<file path="src/rtl/fifo_pkg.sv">
// Shared types and helpers for the FIFO write-side framer.
// Latency: n/a (package only).
// Backpressure: n/a (package only).
//
// Contents: framer FSM state enum, default start-of-frame marker,
// and the checksum fold used by the running XOR accumulator.
package fifo_pkg;

   typedef enum logic [1:0] {
      IDLE    = 2'd0,
      PAYLOAD = 2'd1,
      CSUM    = 2'd2,
      DROP    = 2'd3
   } state_e;

   localparam logic [7:0] SOF_DEFAULT = 8'hA5;

   // Widest data path the fold supports; callers zero-extend and truncate.
   localparam int CSUM_MAX_W = 64;

   function automatic logic [CSUM_MAX_W-1:0] csum_fold(
      input logic [CSUM_MAX_W-1:0] acc,
      input logic [CSUM_MAX_W-1:0] din
   );
      return acc ^ din;
   endfunction

endpackage

</file>
<file path="src/rtl/fifo_frame_csum.sv">
// Running XOR checksum accumulator with synchronous clear and inverted readout.
// Latency: folded value visible the cycle after en; readout is combinational.
// Backpressure: none; the caller only pulses en on accepted beats.
//
// Ports:
//   wr_clk, wr_rst : clock, asynchronous active-high reset
//   clr            : zero the accumulator (wins over en)
//   en             : fold din into the accumulator
//   inv            : present the complemented checksum on csum
//   din            : data beat to fold
//   csum           : current checksum (optionally inverted)
module fifo_frame_csum
   import fifo_pkg::*;
#(
   parameter int WIDTH = 8
) (
   input  logic             wr_clk,
   input  logic             wr_rst,
   input  logic             clr,
   input  logic             en,
   input  logic             inv,
   input  logic [WIDTH-1:0] din,
   output logic [WIDTH-1:0] csum
);

   logic [WIDTH-1:0] acc_q;
   logic [WIDTH-1:0] acc_d;

   always_comb begin
      acc_d = acc_q;
      if (clr) begin
         acc_d = '0;
      end else if (en) begin
         acc_d = WIDTH'(csum_fold(CSUM_MAX_W'(acc_q), CSUM_MAX_W'(din)));
      end
   end

   always_ff @(posedge wr_clk or posedge wr_rst) begin
      if (wr_rst) begin
         acc_q <= '0;
      end else begin
         acc_q <= acc_d;
      end
   end

   assign csum = inv ? ~acc_q : acc_q;

endmodule

</file>
<file path="src/rtl/fifo_wr_framer.sv">
// Frames an upstream byte stream as SOF, payload, XOR checksum into the async FIFO write port.
// Latency: zero; wr_en/wr_data/in_ready are combinational from state, in_valid and full.
// Backpressure: full stalls the frame in place with no write; in DROP upstream is drained regardless of full.
//
// Ports:
//   wr_clk, wr_rst        : write-domain clock, asynchronous active-high reset
//   in_valid/in_ready     : upstream handshake, beat taken when both high
//   in_data/in_last       : payload beat and end-of-packet marker
//   full                  : FIFO full flag
//   wr_en/wr_data         : FIFO write port
//   frame_cnt             : completed frames, wraps at 2^CNT_W
//   err_overlen           : one-cycle pulse when a packet is truncated at MAX_LEN beats
module fifo_wr_framer
   import fifo_pkg::*;
#(
   parameter int               WIDTH   = 8,
   parameter int               MAX_LEN = 64,
   parameter logic [WIDTH-1:0] SOF     = WIDTH'(SOF_DEFAULT),
   parameter int               CNT_W   = 16
) (
   input  logic             wr_clk,
   input  logic             wr_rst,
   input  logic             in_valid,
   output logic             in_ready,
   input  logic [WIDTH-1:0] in_data,
   input  logic             in_last,
   input  logic             full,
   output logic             wr_en,
   output logic [WIDTH-1:0] wr_data,
   output logic [CNT_W-1:0] frame_cnt,
   output logic             err_overlen
);

   localparam int               LEN_W   = $clog2(MAX_LEN);
   localparam logic [LEN_W-1:0] LEN_MAX = LEN_W'(MAX_LEN - 1);

   state_e           state_q,       state_d;
   logic [LEN_W-1:0] len_q,         len_d;
   logic             trunc_q,       trunc_d;
   logic [CNT_W-1:0] frame_cnt_q,   frame_cnt_d;
   logic             err_overlen_q, err_overlen_d;

   logic             wr_en_c;
   logic             in_ready_c;
   logic [WIDTH-1:0] wr_data_c;
   logic             csum_clr;
   logic             csum_en;
   logic [WIDTH-1:0] csum_out;

   fifo_frame_csum #(
      .WIDTH (WIDTH)
   ) u_csum (
      .wr_clk (wr_clk),
      .wr_rst (wr_rst),
      .clr    (csum_clr),
      .en     (csum_en),
      .inv    (trunc_q),
      .din    (in_data),
      .csum   (csum_out)
   );

   always_comb begin
      state_d       = state_q;
      len_d         = len_q;
      trunc_d       = trunc_q;
      frame_cnt_d   = frame_cnt_q;
      err_overlen_d = 1'b0;
      wr_en_c       = 1'b0;
      in_ready_c    = 1'b0;
      wr_data_c     = SOF;
      csum_clr      = 1'b0;
      csum_en       = 1'b0;

      case (state_q)
         IDLE: begin
            // The SOF write is triggered by the first beat being offered,
            // but that beat itself is only taken once in PAYLOAD.
            wr_data_c = SOF;
            wr_en_c   = in_valid && !full;
            if (wr_en_c) begin
               state_d  = PAYLOAD;
               csum_clr = 1'b1;
               len_d    = '0;
               trunc_d  = 1'b0;
            end
         end

         PAYLOAD: begin
            in_ready_c = !full;
            wr_en_c    = in_valid && !full;
            wr_data_c  = in_data;
            if (wr_en_c) begin
               csum_en = 1'b1;
               // Saturate so len never leaves the 0..MAX_LEN-1 range.
               if (len_q != LEN_MAX) begin
                  len_d = len_q + LEN_W'(1);
               end
               if (in_last) begin
                  state_d = CSUM;
               end else if (len_q == LEN_MAX) begin
                  // MAX_LEN-th beat without last: close the frame early
                  // and discard the rest of the packet afterwards.
                  state_d       = CSUM;
                  trunc_d       = 1'b1;
                  err_overlen_d = 1'b1;
               end
            end
         end

         CSUM: begin
            wr_data_c = csum_out;
            wr_en_c   = !full;
            if (wr_en_c) begin
               frame_cnt_d = frame_cnt_q + CNT_W'(1);
               state_d     = trunc_q ? DROP : IDLE;
               trunc_d     = 1'b0;
            end
         end

         DROP: begin
            // Nothing reaches the FIFO here, so full is irrelevant.
            in_ready_c = 1'b1;
            if (in_valid && in_last) begin
               state_d = IDLE;
            end
         end

         default: begin
            state_d = IDLE;
         end
      endcase
   end

   always_ff @(posedge wr_clk or posedge wr_rst) begin
      if (wr_rst) begin
         state_q       <= IDLE;
         len_q         <= '0;
         trunc_q       <= 1'b0;
         frame_cnt_q   <= '0;
         err_overlen_q <= 1'b0;
      end else begin
         state_q       <= state_d;
         len_q         <= len_d;
         trunc_q       <= trunc_d;
         frame_cnt_q   <= frame_cnt_d;
         err_overlen_q <= err_overlen_d;
      end
   end

   // IDLE decodes wr_en from in_valid, so gate it while reset is held.
   assign wr_en       = wr_en_c && !wr_rst;
   assign in_ready    = in_ready_c;
   assign wr_data     = wr_data_c;
   assign frame_cnt   = frame_cnt_q;
   assign err_overlen = err_overlen_q;

endmodule

</file>
<file path="config.mk">
export PLATFORM = ihp-sg13g2
export DESIGN_NAME = fifo_wr_framer
export DESIGN_NICKNAME = d
export VERILOG_FILES = /design/src/rtl/fifo_pkg.sv /design/src/rtl/fifo_frame_csum.sv /design/src/rtl/fifo_wr_framer.sv
export SDC_FILE = /design/constraint.sdc
export NUM_CORES = 1
export LEC_CHECK = 0
export BUFFER_PORTS_ARGS = -buffer_cell sg13g2_buf_2
export CORE_MARGIN = 20
export CORE_UTILIZATION = 55
export CTS_CLUSTER_SIZE = 6
export DETAILED_ROUTE_END_ITERATION = 10
export PLACE_DENSITY = 0.9
export SLEW_MARGIN = 10
export SYNTH_ARGS = -nofsm -noshare
export SYNTH_HDL_FRONTEND = slang
export SYNTH_SLANG_ARGS = --single-unit
</file>
<file path="constraint.sdc">
create_clock -name wr_clk -period 1.57 [get_ports wr_clk]
set_input_delay 0.0785 -clock wr_clk [delete_from_list [all_inputs] [get_ports wr_clk]]
set_output_delay 0.0785 -clock wr_clk [all_outputs]
set_load 0.005 [all_outputs]
</file>
==> results by group, run 1 <==
Detailed routing
  – Via/cell ratio: 5.86
  – Routed wire length: 5.76 mm
  – DRT antenna net count: 0
  – Initial drt markers: 87
  – Residual DRC: 0
  – 1st-pass router iterations: 4
  – Drt wl/cell: 22.7 um
  – Via count: 1488

Finish
  – Final cell utilization of the core: 69.0%
  – Share of layout cells above drive strength 1: 19.7%
  – Final Cell Area: 3800 um2
  – Finished Layout Cells: 254
  – Layout area overhead: 16.2%
  – Ant. Diodes: 0
  – Final net count: 263
  – Fill count: 266

Placed design
  – DP HPWL: 4.46 mm
  – Placed inst area: 3640 um2
  – Placed cells: 239
  – Dpl ws: 0.401 ns
  – Placer Congestion: 0.483
  – Port bufs: 39

Timing
  – Fin. Hold Viols: 0
  – Final hold slack: 0.0785 ns
  – Clock skew: 0.00314 ns
  – Max-fanout violation count: 0
  – Slew HR: 84.4%
  – Accumulated negative setup slack: 0 ns
  – Final Max Slew Viols: 0
  – Tcrit/Tclk final: 87.6%
  – Fin crit period: 1.37 ns
  – Final setup viols: 0
  – Highest Clock Rate: 727 MHz
  – Slew at the pin closest to its max-slew limit: 0.391 ns
  – Setup ws final: 0.195 ns
  – RSZ-0062 raised after global routing: no

Die
  – Die area: 13700 um2
  – # rows: 19
  – Initial Util: 59.3%
  – Horiz. Die Dim: 117 um
  – Core Area: 5520 um2
  – Num tapcells: 0
  – Ports: 40
  – Die height: 117 um

Flow run
  – Max-cap viol count: 0

Clocking
  – CTS Buffer Depth: 2
  – Number of hold buffers added after CTS: 0
  – H-tree depth: 3
  – CTS buffer count: 9
  – CTS sink cnt: 34
  – Worst-Skew Late Latency: 0.22 ns
  – Clock Tree Root: buf_4
  – Number of gates resized after CTS: 0
  – Post-CTS Setup Bufs: 0
  – Clock-pin transition on the worst setup and hold timing paths: 0.04 ns
  – CTS tree: done

Synthesis
  – Synth warn: 1
  – Mapped Nets: 209
  – Yosys top cell by area: dfrbpq_1
  – Share of the synthesized area in the top cell type: 50.9%
  – Mapped Avg Cell Area: 16.7 um2
  – Mapped Cells: 196
  – Number of synthesized register bits: 34
  – Cell Area, Synth: 3270 um2
  – Synth cell types: 24
  – Main area contributors after synthesis: dfrbpq_1, xnor2_1, nand2_1
  – Sequential area share after synthesis: 50.9%

GRT
  – GRT overflow: 0
  – Vias in the first global route: 1477
  – Pin count of the biggest net entering global routing: 9
  – Global-route wire length before repair: 9.12 mm
  – Total GRT Usage: 6.08%
  – Antenna violations before repair: 0

Worst setup path
  – Cells along the critical path: buf_1 > inv_1 > nor2_1 > a22oi_1 > inv_1 > buf_2
  – CP most frequent cell: inv_1
  – Max stage delay cell, worst path: nor2_1
  – WP data required: 1.49 ns
  – CP arrival: 1.30 ns
  – Setup crit end kind: output port
  – Slowest stage delay, CP: 0.32 ns
  – CP bufs+invs: 4
  – Critical Path Start Type: flip-flop
  – Top delay family on crit path: buffers and inverters
  – Critical path class: reg -> out
  – Crit-path max FO: 8

Hold path
  – Hold Path Class: in -> reg

Power
  – PwrDens: 645 nW/um2
  – Peak VDD IR: 0.00521 V
  – P_leak: 131 nW
  – Final Power: 2.46 mW

Outcome
  – Outcome: finished, final reports clean
==> cell usage in the layout, fill, tap and decap left out, drive strengths merged, types with 6 or more instances in the layout <==
| master | netlist | final |
|---|---|---|
| buf | 8 | 60 |
| dfrbpq | 34 | 34 |
| inv | 15 | 21 |
| nand2 | 20 | 20 |
| xnor2 | 18 | 18 |
| o21ai | 16 | 16 |
| a21oi | 12 | 12 |
| a22oi | 12 | 12 |
| nor2b | 9 | 9 |
| nand3 | 7 | 7 |
| and2 | 6 | 6 |
| nor2 | 6 | 6 |
| xor2 | 6 | 6 |
==> cells in the mapped netlist <==
library cell,instances
nor3_1,1
nand3_1,7
and3_1,1
nor4_2,1
nand2_1,20
inv_1,15
or2_1,2
and4_1,5
a21oi_1,12
or4_1,1
a21o_1,5
nand2b_1,5
nor2b_1,9
xor2_1,6
and2_1,6
nor2_1,6
buf_8,1
buf_1,7
a22oi_1,12
nand4_1,5
dfrbpq_1,34
mux2_1,1
xnor2_1,18
o21ai_1,16
==> tightest hold or removal path: stages <==
cell and delay [ns]:
buf_2 0.06, nor2b_1 0.03, a21oi_1 0.04, o21ai_1 0.05
==> sequential cells by signal (all words and copies together) (netlist names) <==
name          flops
frame_cnt        16
len_q             6
u_csum.acc_q      8
err_overlen       1
state_q           2
trunc_q           1
==> path summary, 6_finish.rpt <==
path	start	cells past startpoint	slack (ns)	endpoint
max in group asynchronous	wr_rst	4	0.95	frame_cnt[10]$_DFFE_PP0P_
worst min-delay path	in_data[4]	4	0.08	u_csum.acc_q[4]$_DFFE_PP0P_
worst min register to register	frame_cnt[15]$_DFFE_PP0P_	1	0.28	frame_cnt[15]$_DFFE_PP0P_
worst max-delay path	state_q[1]$_DFFE_PP0P_	6	0.20	wr_data[6]
min in group asynchronous	wr_rst	2	0.22	u_csum.acc_q[6]$_DFFE_PP0P_
worst max register to register	frame_cnt[0]$_DFFE_PP0P_	5	0.38	frame_cnt[12]$_DFFE_PP0P_
==> cells by family (layout without fill, tap and decap cells) <==
family	count (synthesis)	in the layout	synth area share, %
compound gates	45	45	13.7
flops	34	34	50.9
simple gates	69	69	19.5
xor+xnor	24	24	10.6
buf+inv	23	81	4.77
mux	1	1	0.554
==> power breakdown <==
group / switching [mW] / internal, mW
clock network: 0.205 / 0.221
registers: 0.129 / 1.43
logic: 0.226 / 0.240
total: 0.560 / 1.90
==> final cells by class <==
class / instances / area, um2 / area share, %
sequential: 34 / 1670 / 43.8
multi-input combinational: 139 / 1450 / 38.1
clock inverter: 6 / 32.7 / 0.858
timing repair buffer: 51 / 443 / 11.6
inverter: 15 / 81.6 / 2.15
clock buffer: 9 / 131 / 3.43
==> per-layer routing <==
layer | up-vias | track usage [%] | wire length [um]
Metal3 | 20 | 9.37 | 2450
Metal2 | 660 | 15.8 | 3220
Metal4 | 2 | 0 | 81
Metal1 | 806 | - | -
Metal5 | - | 0 | 10
No activity file was read; power rests on OpenSTA's default activity.
==> run 2: changes to the inputs <==
--- a/config.mk
+++ b/config.mk
@@ -5,12 +5,13 @@
 export SDC_FILE = /design/constraint.sdc
 export NUM_CORES = 1
 export LEC_CHECK = 0
+export ABC_AREA = 1
 export BUFFER_PORTS_ARGS = -buffer_cell sg13g2_buf_2
 export CORE_MARGIN = 20
 export CORE_UTILIZATION = 55
 export CTS_CLUSTER_SIZE = 6
 export DETAILED_ROUTE_END_ITERATION = 10
-export PLACE_DENSITY = 0.9
+export PLACE_DENSITY = 0.91
 export SLEW_MARGIN = 10
 export SYNTH_ARGS = -nofsm -noshare
 export SYNTH_HDL_FRONTEND = slang
==> constraint.sdc (replaced) <==
create_clock -name wr_clk -period 1.5 [get_ports wr_clk]
set_input_delay 0.075 -clock wr_clk [delete_from_list [all_inputs] [get_ports wr_clk]]
set_output_delay 0.075 -clock wr_clk [all_outputs]
set_load 0.005 [all_outputs]
==> results by group, run 2 <==
Detailed routing
  – Via count: 1525 (+2.5%)
  – Residual DRC: 0 (unchanged)
  – Max Used Layer: Metal4
  – Initial drt markers: 85 (-2.3%)
  – 1st-pass router iterations: 4 (unchanged)
  – Routed wl Metal3: 2.34 mm (-4.5%)
  – Routed wire length: 5.84 mm (+1.5%)
  – Via/cell ratio: 5.73 (-2.1%)
  – Metal2 WL: 3.40 mm (+5.7%)
  – Metal4 Wirelength: 103 um (+27%)
  – DRT antenna net count: 0 (unchanged)
  – Drt wl/cell: 22.0 um (-3.1%)

Synthesis
  – Compound-Gate Fraction of Synth Area: 12.4% (-1.2 points)
  – Main area contributors after synthesis: dfrbpq_1, a21oi_1, nand2_1
  – Mapped Cells: 203 (+3.6%)
  – Sequential area share after synthesis: 52.1% (+1.2 points)
  – Main synth FF type: dfrbpq_1
  – Cell Area, Synth: 3200 um2 (-2.4%)
  – Mux cell area share after synthesis: 0% (-0.55 points)
  – XOR/XNOR Fraction of Synth Area: 9.09% (-1.6 points)
  – Simple-Gate Fraction of Synth Area: 20.7% (+1.3 points)
  – Commonest cells post-synth: dfrbpq_1, nand2_1, inv_1
  – Largest family of logic cells by synthesized area: simple AND/OR/NAND/NOR gates
  – Mapped Avg Cell Area: 15.7 um2 (-5.7%)
  – Share of the synthesized area in the top cell type: 52.1% (+1.2 points)
  – Synth warn: 1 (unchanged)
  – Mapped Nets: 216 (+3.3%)
  – Synth cell types: 22 (-8.3%)
  – Most frequent cell after synthesis: dfrbpq_1
  – Yosys top cell by area: dfrbpq_1
  – Number of synthesized register bits: 34 (unchanged)

Clocking
  – Number of hold buffers added after CTS: 0 (unchanged)
  – H-tree depth: 3 (unchanged)
  – CTS sink cnt: 34 (unchanged)
  – Clock-pin transition on the worst setup and hold timing paths: 0.04 ns (about the same)
  – Worst-Skew Late Latency: 0.22 ns (about the same)
  – Number of gates resized after CTS: 0 (unchanged)
  – Clock Tree Root: buf_4
  – CTS Buffer Depth: 2 (unchanged)
  – CTS tree: done
  – CTS buffer count: 9 (unchanged)
  – Post-CTS Setup Bufs: 0 (unchanged)

Timing
  – Slew HR: 87.8% (+3.4 points)
  – Fin crit period: 1.25 ns
  – Slew at the pin closest to its max-slew limit: 0.305 ns (-0.0854 ns)
  – RSZ-0062 raised after global routing: no
  – Fin. Hold Viols: 0 (unchanged)
  – Tcrit/Tclk final: 83.5%
  – Clock skew: 0.00695 ns (+0.00381 ns)
  – Max-fanout violation count: 0 (unchanged)
  – Highest Clock Rate: 799 MHz
  – Final setup viols: 0 (unchanged)
  – Accumulated negative setup slack: 0 ns (unchanged)
  – Final Max Slew Viols: 0 (unchanged)

Power
  – Internal power: 2.07 mW (+9.4%)
  – Seq pwr share: 60.0% (-3.7 points)
  – Switch share: 26.0% (+3.2 points)
  – Clk pwr share: 15.8% (-1.5 points)
  – Final Power: 2.80 mW (+14%)
  – PwrDens: 742 nW/um2 (+15%)
  – Peak VDD IR: 0.00658 V (+26%)
  – Comb pwr share: 24.2% (+5.2 points)
  – Switching power: 730 uW (+30%)
  – P_leak: 126 nW (-3.1%)

GRT
  – GRT overflow: 0 (unchanged)
  – Total GRT Usage: 6.34% (+0.26 points)
  – Vias in the first global route: 1603 (+8.5%)
  – Global-route wire length before repair: 9.64 mm (+5.7%)
  – Pin count of the biggest net entering global routing: 9 (unchanged)
  – Antenna violations before repair: 0 (unchanged)

Die
  – Horiz. Die Dim: 116 um (-0.79%)
  – Die area: 13500 um2 (-1.6%)
  – # rows: 19 (unchanged)
  – Die height: 116 um (-0.79%)
  – Ports: 40 (unchanged)
  – Core Area: 5450 um2 (-1.3%)
  – Initial Util: 58.7% (-0.68 points)
  – Num tapcells: 0 (unchanged)

Worst setup path
  – Critical path class: reg -> reg
  – CP arrival: 1.35 ns (+0.05 ns)
  – Setup crit end kind: flip-flop
  – WP data required: 1.60 ns (+0.11 ns)
  – Crit-path max FO: 8 (unchanged)
  – Critical Path Start Type: flip-flop

Flow run
  – Max-cap viol count: 0 (unchanged)

Placed design
  – Placed cells: 251 (+5.0%)
  – Placed inst area: 3610 um2 (-0.75%)
  – DP HPWL: 4.64 mm (+4.0%)
  – Placer Congestion: 0.530 (+9.8%)
  – Port bufs: 39 (unchanged)

Finish
  – Final cell utilization of the core: 69.4% (+0.37 points)
  – Final net count: 275 (+4.6%)
  – Finished Layout Cells: 266 (+4.7%)
  – Most frequent cells in the layout: buf_2, dfrbpq_1, inv_1, nand2_1, a21oi_1
  – Final Cell Area: 3780 um2 (-0.72%)
  – Ant. Diodes: 0 (unchanged)
  – Layout area overhead: 18.2%
  – Commonest non-fill, non-tap cell in the layout: buf_2
  – Number of flip-flops in the largest register: 16 (unchanged)
  – Share of layout cells above drive strength 1: 21.1% (+1.4 points)

Hold path
  – Hold Path Class: in -> reg

Outcome
  – Outcome: finished, final reports clean
==> run 2: changes by cell type in the layout (fill, tap and decap cells not counted), sizes merged, moves of 6 or more <==
cell | before | now
a21oi | 12 | 24
a22oi | 12 | 6
and2 | 6 | 0
inv | 21 | 34
nand2 | 20 | 31
nor2 | 6 | 12
nor3 | 1 | 10
==> run 2: path summary, 6_finish.rpt <==
| kind | startpoint | end | slack, ns | cells after the start |
|---|---|---|---|---|
| max | state_q[0]$_DFFE_PP0P_ | state_q[1]$_DFFE_PP0P_ | 0.25 | 9 |
| min | in_data[3] | u_csum.acc_q[3]$_DFFE_PP0P_ | 0.06 | 3 |
| max reg2reg | state_q[0]$_DFFE_PP0P_ | state_q[1]$_DFFE_PP0P_ | 0.25 | 9 |
| min reg2reg | frame_cnt[15]$_DFFE_PP0P_ | frame_cnt[15]$_DFFE_PP0P_ | 0.28 | 1 |
| max in group asynchronous | wr_rst | state_q[1]$_DFFE_PP0P_ | 0.95 | 4 |
| min in group asynchronous | wr_rst | frame_cnt[0]$_DFFE_PP0P_ | 0.15 | 2 |
==> run 2: routing by layer <==
| metal | GRT usage, % | vias up |
|---|---|---|
| Metal2 | 17.6 | 681 |
| Metal1 | - | 816 |
| Metal4 | 0 | 0 |
| Metal5 | 0 | - |
| Metal3 | 8.88 | 28 |
==> run 2: final cells by class <==
cell class	instances	area, um2
Fill cell	256	1670
Sequential cell	34	1670
Multi-Input combinational cell	139	1350
Timing Repair Buffer	50	434
Inverter	28	165
Clock buffer	9	131
Clock inverter	6	32.7
==> run 2: through the flow <==
stage | hold WS [ns] | worst slack [ns]
6_report | 0.0625 | 0.248
5_1_grt | 0.0564 | 0.120
4_1_cts | 0.0469 | 0.246
3_5_place_dp | 0.275 | 0.271
3_3_place_gp | 0.270 | 0.342
2_1_floorplan | 0.175 | 0.405
==> run 2: cell families after synthesis <==
logic type      count (synthesis)
buf+inv                        30
compound gates                 42
simple gates                   77
xor+xnor                       20
flops                          34
==> run 2: critical path, stage by stage (launching register included) <==
cell and delay [ns]:
dfrbpq_1 0.29, inv_8 0.05, nand2_2 0.04, buf_1 0.17, inv_1 0.14, a21oi_1 0.12, nand3_1 0.15, nand2_1 0.07
nand2_1 0.06, nand2_1 0.04
==> run 2: power by group through the flow <==
stage          combinational [mW]  sequential (mW)  clock [mW]
4_1_cts                     0.684             1.68       0.455
3_3_place_gp                0.656             1.68           0
3_5_place_dp                0.680             1.69           0
5_1_grt                     0.763             1.70       0.482
2_1_floorplan               0.434             1.65           0
6_report                    0.678             1.68       0.443
==> run 3: changes to the inputs <==
--- a/config.mk
+++ b/config.mk
@@ -5,13 +5,13 @@
 export SDC_FILE = /design/constraint.sdc
 export NUM_CORES = 1
 export LEC_CHECK = 0
-export ABC_AREA = 1
+export ABC_AREA = 0
 export BUFFER_PORTS_ARGS = -buffer_cell sg13g2_buf_2
 export CORE_MARGIN = 20
 export CORE_UTILIZATION = 55
 export CTS_CLUSTER_SIZE = 6
 export DETAILED_ROUTE_END_ITERATION = 10
-export PLACE_DENSITY = 0.91
+export PLACE_DENSITY = 0.9
 export SLEW_MARGIN = 10
 export SYNTH_ARGS = -nofsm -noshare
 export SYNTH_HDL_FRONTEND = slang
==> constraint.sdc (replaced) <==
create_clock -name wr_clk -period 1.3 [get_ports wr_clk]
set_input_delay 0.065 -clock wr_clk [delete_from_list [all_inputs] [get_ports wr_clk]]
set_output_delay 0.065 -clock wr_clk [all_outputs]
set_load 0.005 [all_outputs]
==> results by group, run 3 (synthesized netlist as in run 1, its figures left out) <==
Outcome
  – Outcome: finished, final reports clean

Placed design
  – Placed cells: 245 (-2.4%)
  – Port bufs: 39 (unchanged)
  – Placer Congestion: 0.485 (-8.5%)
  – Dpl ws: 0.0967 ns (-0.174 ns)
  – Placed inst area: 3680 um2 (+1.9%)
  – DP HPWL: 4.85 mm (+4.7%)

Timing
  – Fin. Hold Viols: 0 (unchanged)
  – Tcrit/Tclk final: 96.1% (+13 points)
  – Max-fanout violation count: 0 (unchanged)
  – Final hold slack: 0.0786 ns (+0.0162 ns)
  – Final setup viols: 0 (unchanged)
  – Slew HR: 90.9% (+3.0 points)
  – Fin crit period: 1.25 ns (-0.00274 ns)
  – Slew at the pin closest to its max-slew limit: 0.229 ns (-0.0762 ns)
  – Final Max Slew Viols: 0 (unchanged)
  – Clock skew: 0.00634 ns (-0.000606 ns)
  – Setup ws final: 0.0507 ns (-0.197 ns)
  – Highest Clock Rate: 800 MHz (+0.22%)

Flow run
  – Max-cap viol count: 0 (unchanged)

Finish
  – Most frequent cells in the layout: buf_2, dfrbpq_1, inv_1, nand2_1
  – Share of layout cells above drive strength 1: 20.2% (-0.82 points)
  – Layout area overhead: 18.2% (about the same)
  – Finished Layout Cells: 262 (-1.5%)
  – Number of flip-flops in the largest register: 16 (unchanged)
  – Commonest non-fill, non-tap cell in the layout: buf_2
  – Final Cell Area: 3870 um2 (+2.4%)
  – Final net count: 271 (-1.5%)
  – Ant. Diodes: 0 (unchanged)

Detailed routing
  – Routed wl Metal3: 2.56 mm (+9.3%)
  – Initial drt markers: 145 (+71%)
  – 1st-pass router iterations: 4 (unchanged)
  – Metal2 WL: 3.63 mm (+6.8%)
  – Via count: 1594 (+4.5%)
  – Residual DRC: 0 (unchanged)
  – DRT antenna net count: 0 (unchanged)
  – Metal4 Wirelength: 229 um (+120%)
  – Via/cell ratio: 6.08 (+6.1%)
  – Routed wire length: 6.42 mm (+9.8%)
  – Max Used Layer: Metal4
  – Drt wl/cell: 24.5 um (+12%)

Worst setup path
  – CP bufs+invs: 1 (-2)
  – Cells along the critical path: nand4_1 > nor4_2 > buf_1 > nand4_1 > xnor2_1
  – Stages on worst setup path: 5 (-4)
  – Reg2reg start: state_q[1]$_DFFE_PP0P_
  – Critical path class: reg -> reg
  – Setup crit end kind: flip-flop
  – R2r endpoint: frame_cnt[15]$_DFFE_PP0P_
  – Top delay family on crit path: simple AND/OR/NAND/NOR gates
  – WP data required: 1.40 ns (-0.20 ns)
  – CP most frequent cell: nand4_1
  – Crit. Startpoint: state_q[1]$_DFFE_PP0P_
  – CP arrival: 1.35 ns (about the same)
  – Flop-to-flop setup slack: 0.05 ns (-0.20 ns)
  – Max stage delay cell, worst path: dfrbpq_1
  – Critical Path End: frame_cnt[15]$_DFFE_PP0P_
  – Slowest stage delay, CP: 0.26 ns (-0.03 ns)
  – Critical Path Start Type: flip-flop
  – R2R cell count: 5 (-4)
  – Crit-path max FO: 6 (-2)

Clocking
  – Clock Tree Root: buf_4
  – Number of hold buffers added after CTS: 0 (unchanged)
  – CTS tree: done
  – Worst-Skew Late Latency: 0.22 ns (about the same)
  – CTS Buffer Depth: 2 (unchanged)
  – Clock-pin transition on the worst setup and hold timing paths: 0.04 ns (about the same)
  – H-tree depth: 3 (unchanged)
  – CTS buffer count: 9 (unchanged)
  – CTS sink cnt: 34 (unchanged)

GRT
  – Antenna violations before repair: 0 (unchanged)
  – Pin count of the biggest net entering global routing: 9 (unchanged)
  – GRT overflow: 0 (unchanged)
  – Vias in the first global route: 1621 (+1.1%)
  – Global-route wire length before repair: 10.4 mm (+7.9%)
  – Total GRT Usage: 6.75% (+0.42 points)

Die
  – Initial Util: 59.3% (+0.68 points)
  – Num tapcells: 0 (unchanged)
  – # rows: 19 (unchanged)
  – Die height: 117 um (+0.80%)
  – Ports: 40 (unchanged)
  – Core Area: 5520 um2 (+1.3%)
  – Die area: 13700 um2 (+1.6%)
  – Horiz. Die Dim: 117 um (+0.80%)

Power
  – Peak VDD IR: 0.00569 V (-14%)
  – PwrDens: 774 nW/um2 (+4.3%)
  – Final Power: 3.00 mW (+6.9%)
  – P_leak: 127 nW (+0.64%)

Hold path
  – Hold Path Class: in -> reg
## run 3: cell types whose count changed in the layout (fill, tap and decap cells not counted), moves of 4 or more
cell | previous run | this run
inv_1 | 33 | 20
o21ai_1 | 12 | 16
and4_1 | 0 | 5
nor3_1 | 9 | 1
and2_1 | 0 | 6
a21o_1 | 0 | 5
nand4_1 | 0 | 5
a22oi_1 | 6 | 12
xnor2_1 | 14 | 18
buf_1 | 11 | 18
nor2_1 | 10 | 5
a21oi_1 | 23 | 12
nand2_1 | 28 | 20
## run 3: through the flow
step / setup TNS (ns) / utilization, %
2_1_floorplan: 0 / -
4_1_cts: 0 / 69.7
6_report: 0 / 70.2
3_5_place_dp: 0 / 66.8
3_3_place_gp: 0 / 66.8
5_1_grt: -0.00978 / 70.2
## run 3: area by class of cell
class                   instances  area (um2)
flip-flops and latches         34        1670
repair buffers                 59         503
fillers                       251        1650
clock inverters                 6        32.7
clock buffers                   9         131
inverters                      15        83.5
multi-input cells             139        1460
## run 3: how the worst min path moves through the flow
stage	to	slack, ns	startpoint	depth (start not counted)
6_report	u_csum.acc_q[3]$_DFFE_PP0P_	0.08	in_data[3]	4
5_1_grt	u_csum.acc_q[3]$_DFFE_PP0P_	0.07	in_data[3]	4
4_1_cts	u_csum.acc_q[3]$_DFFE_PP0P_	0.06	in_data[3]	4
3_5_place_dp	frame_cnt[14]$_DFFE_PP0P_	0.28	frame_cnt[14]$_DFFE_PP0P_	1
3_3_place_gp	frame_cnt[15]$_DFFE_PP0P_	0.27	frame_cnt[15]$_DFFE_PP0P_	1
2_1_floorplan	wr_en	0.15	wr_rst	1
## run 3: layer usage
| layer | GRT usage (%) | vias to the layer above |
|---|---|---|
| Metal1 | - | 828 |
| Metal3 | 9.44 | 40 |
| Metal5 | 0 | - |
| Metal4 | 0 | 0 |
| Metal2 | 18.8 | 726 |
## run 3: timing repair
item                       CTS  global route
setup buffers                0             2
setup endpoints to repair    0            12
gates resized for setup      0             4
## run 3: worst reg2reg max path, stage delays in order (launching register included)
cell      delay, ns
dfrbpq_1       0.26
nand4_1        0.21
nor4_2         0.21
buf_1          0.14
nand4_1        0.18
xnor2_1        0.14
## run 3: power by group
part           switching [mW]  internal, mW
clock                   0.254         0.267
combinational           0.290         0.302
sequential              0.152          1.73
total                   0.696          2.30
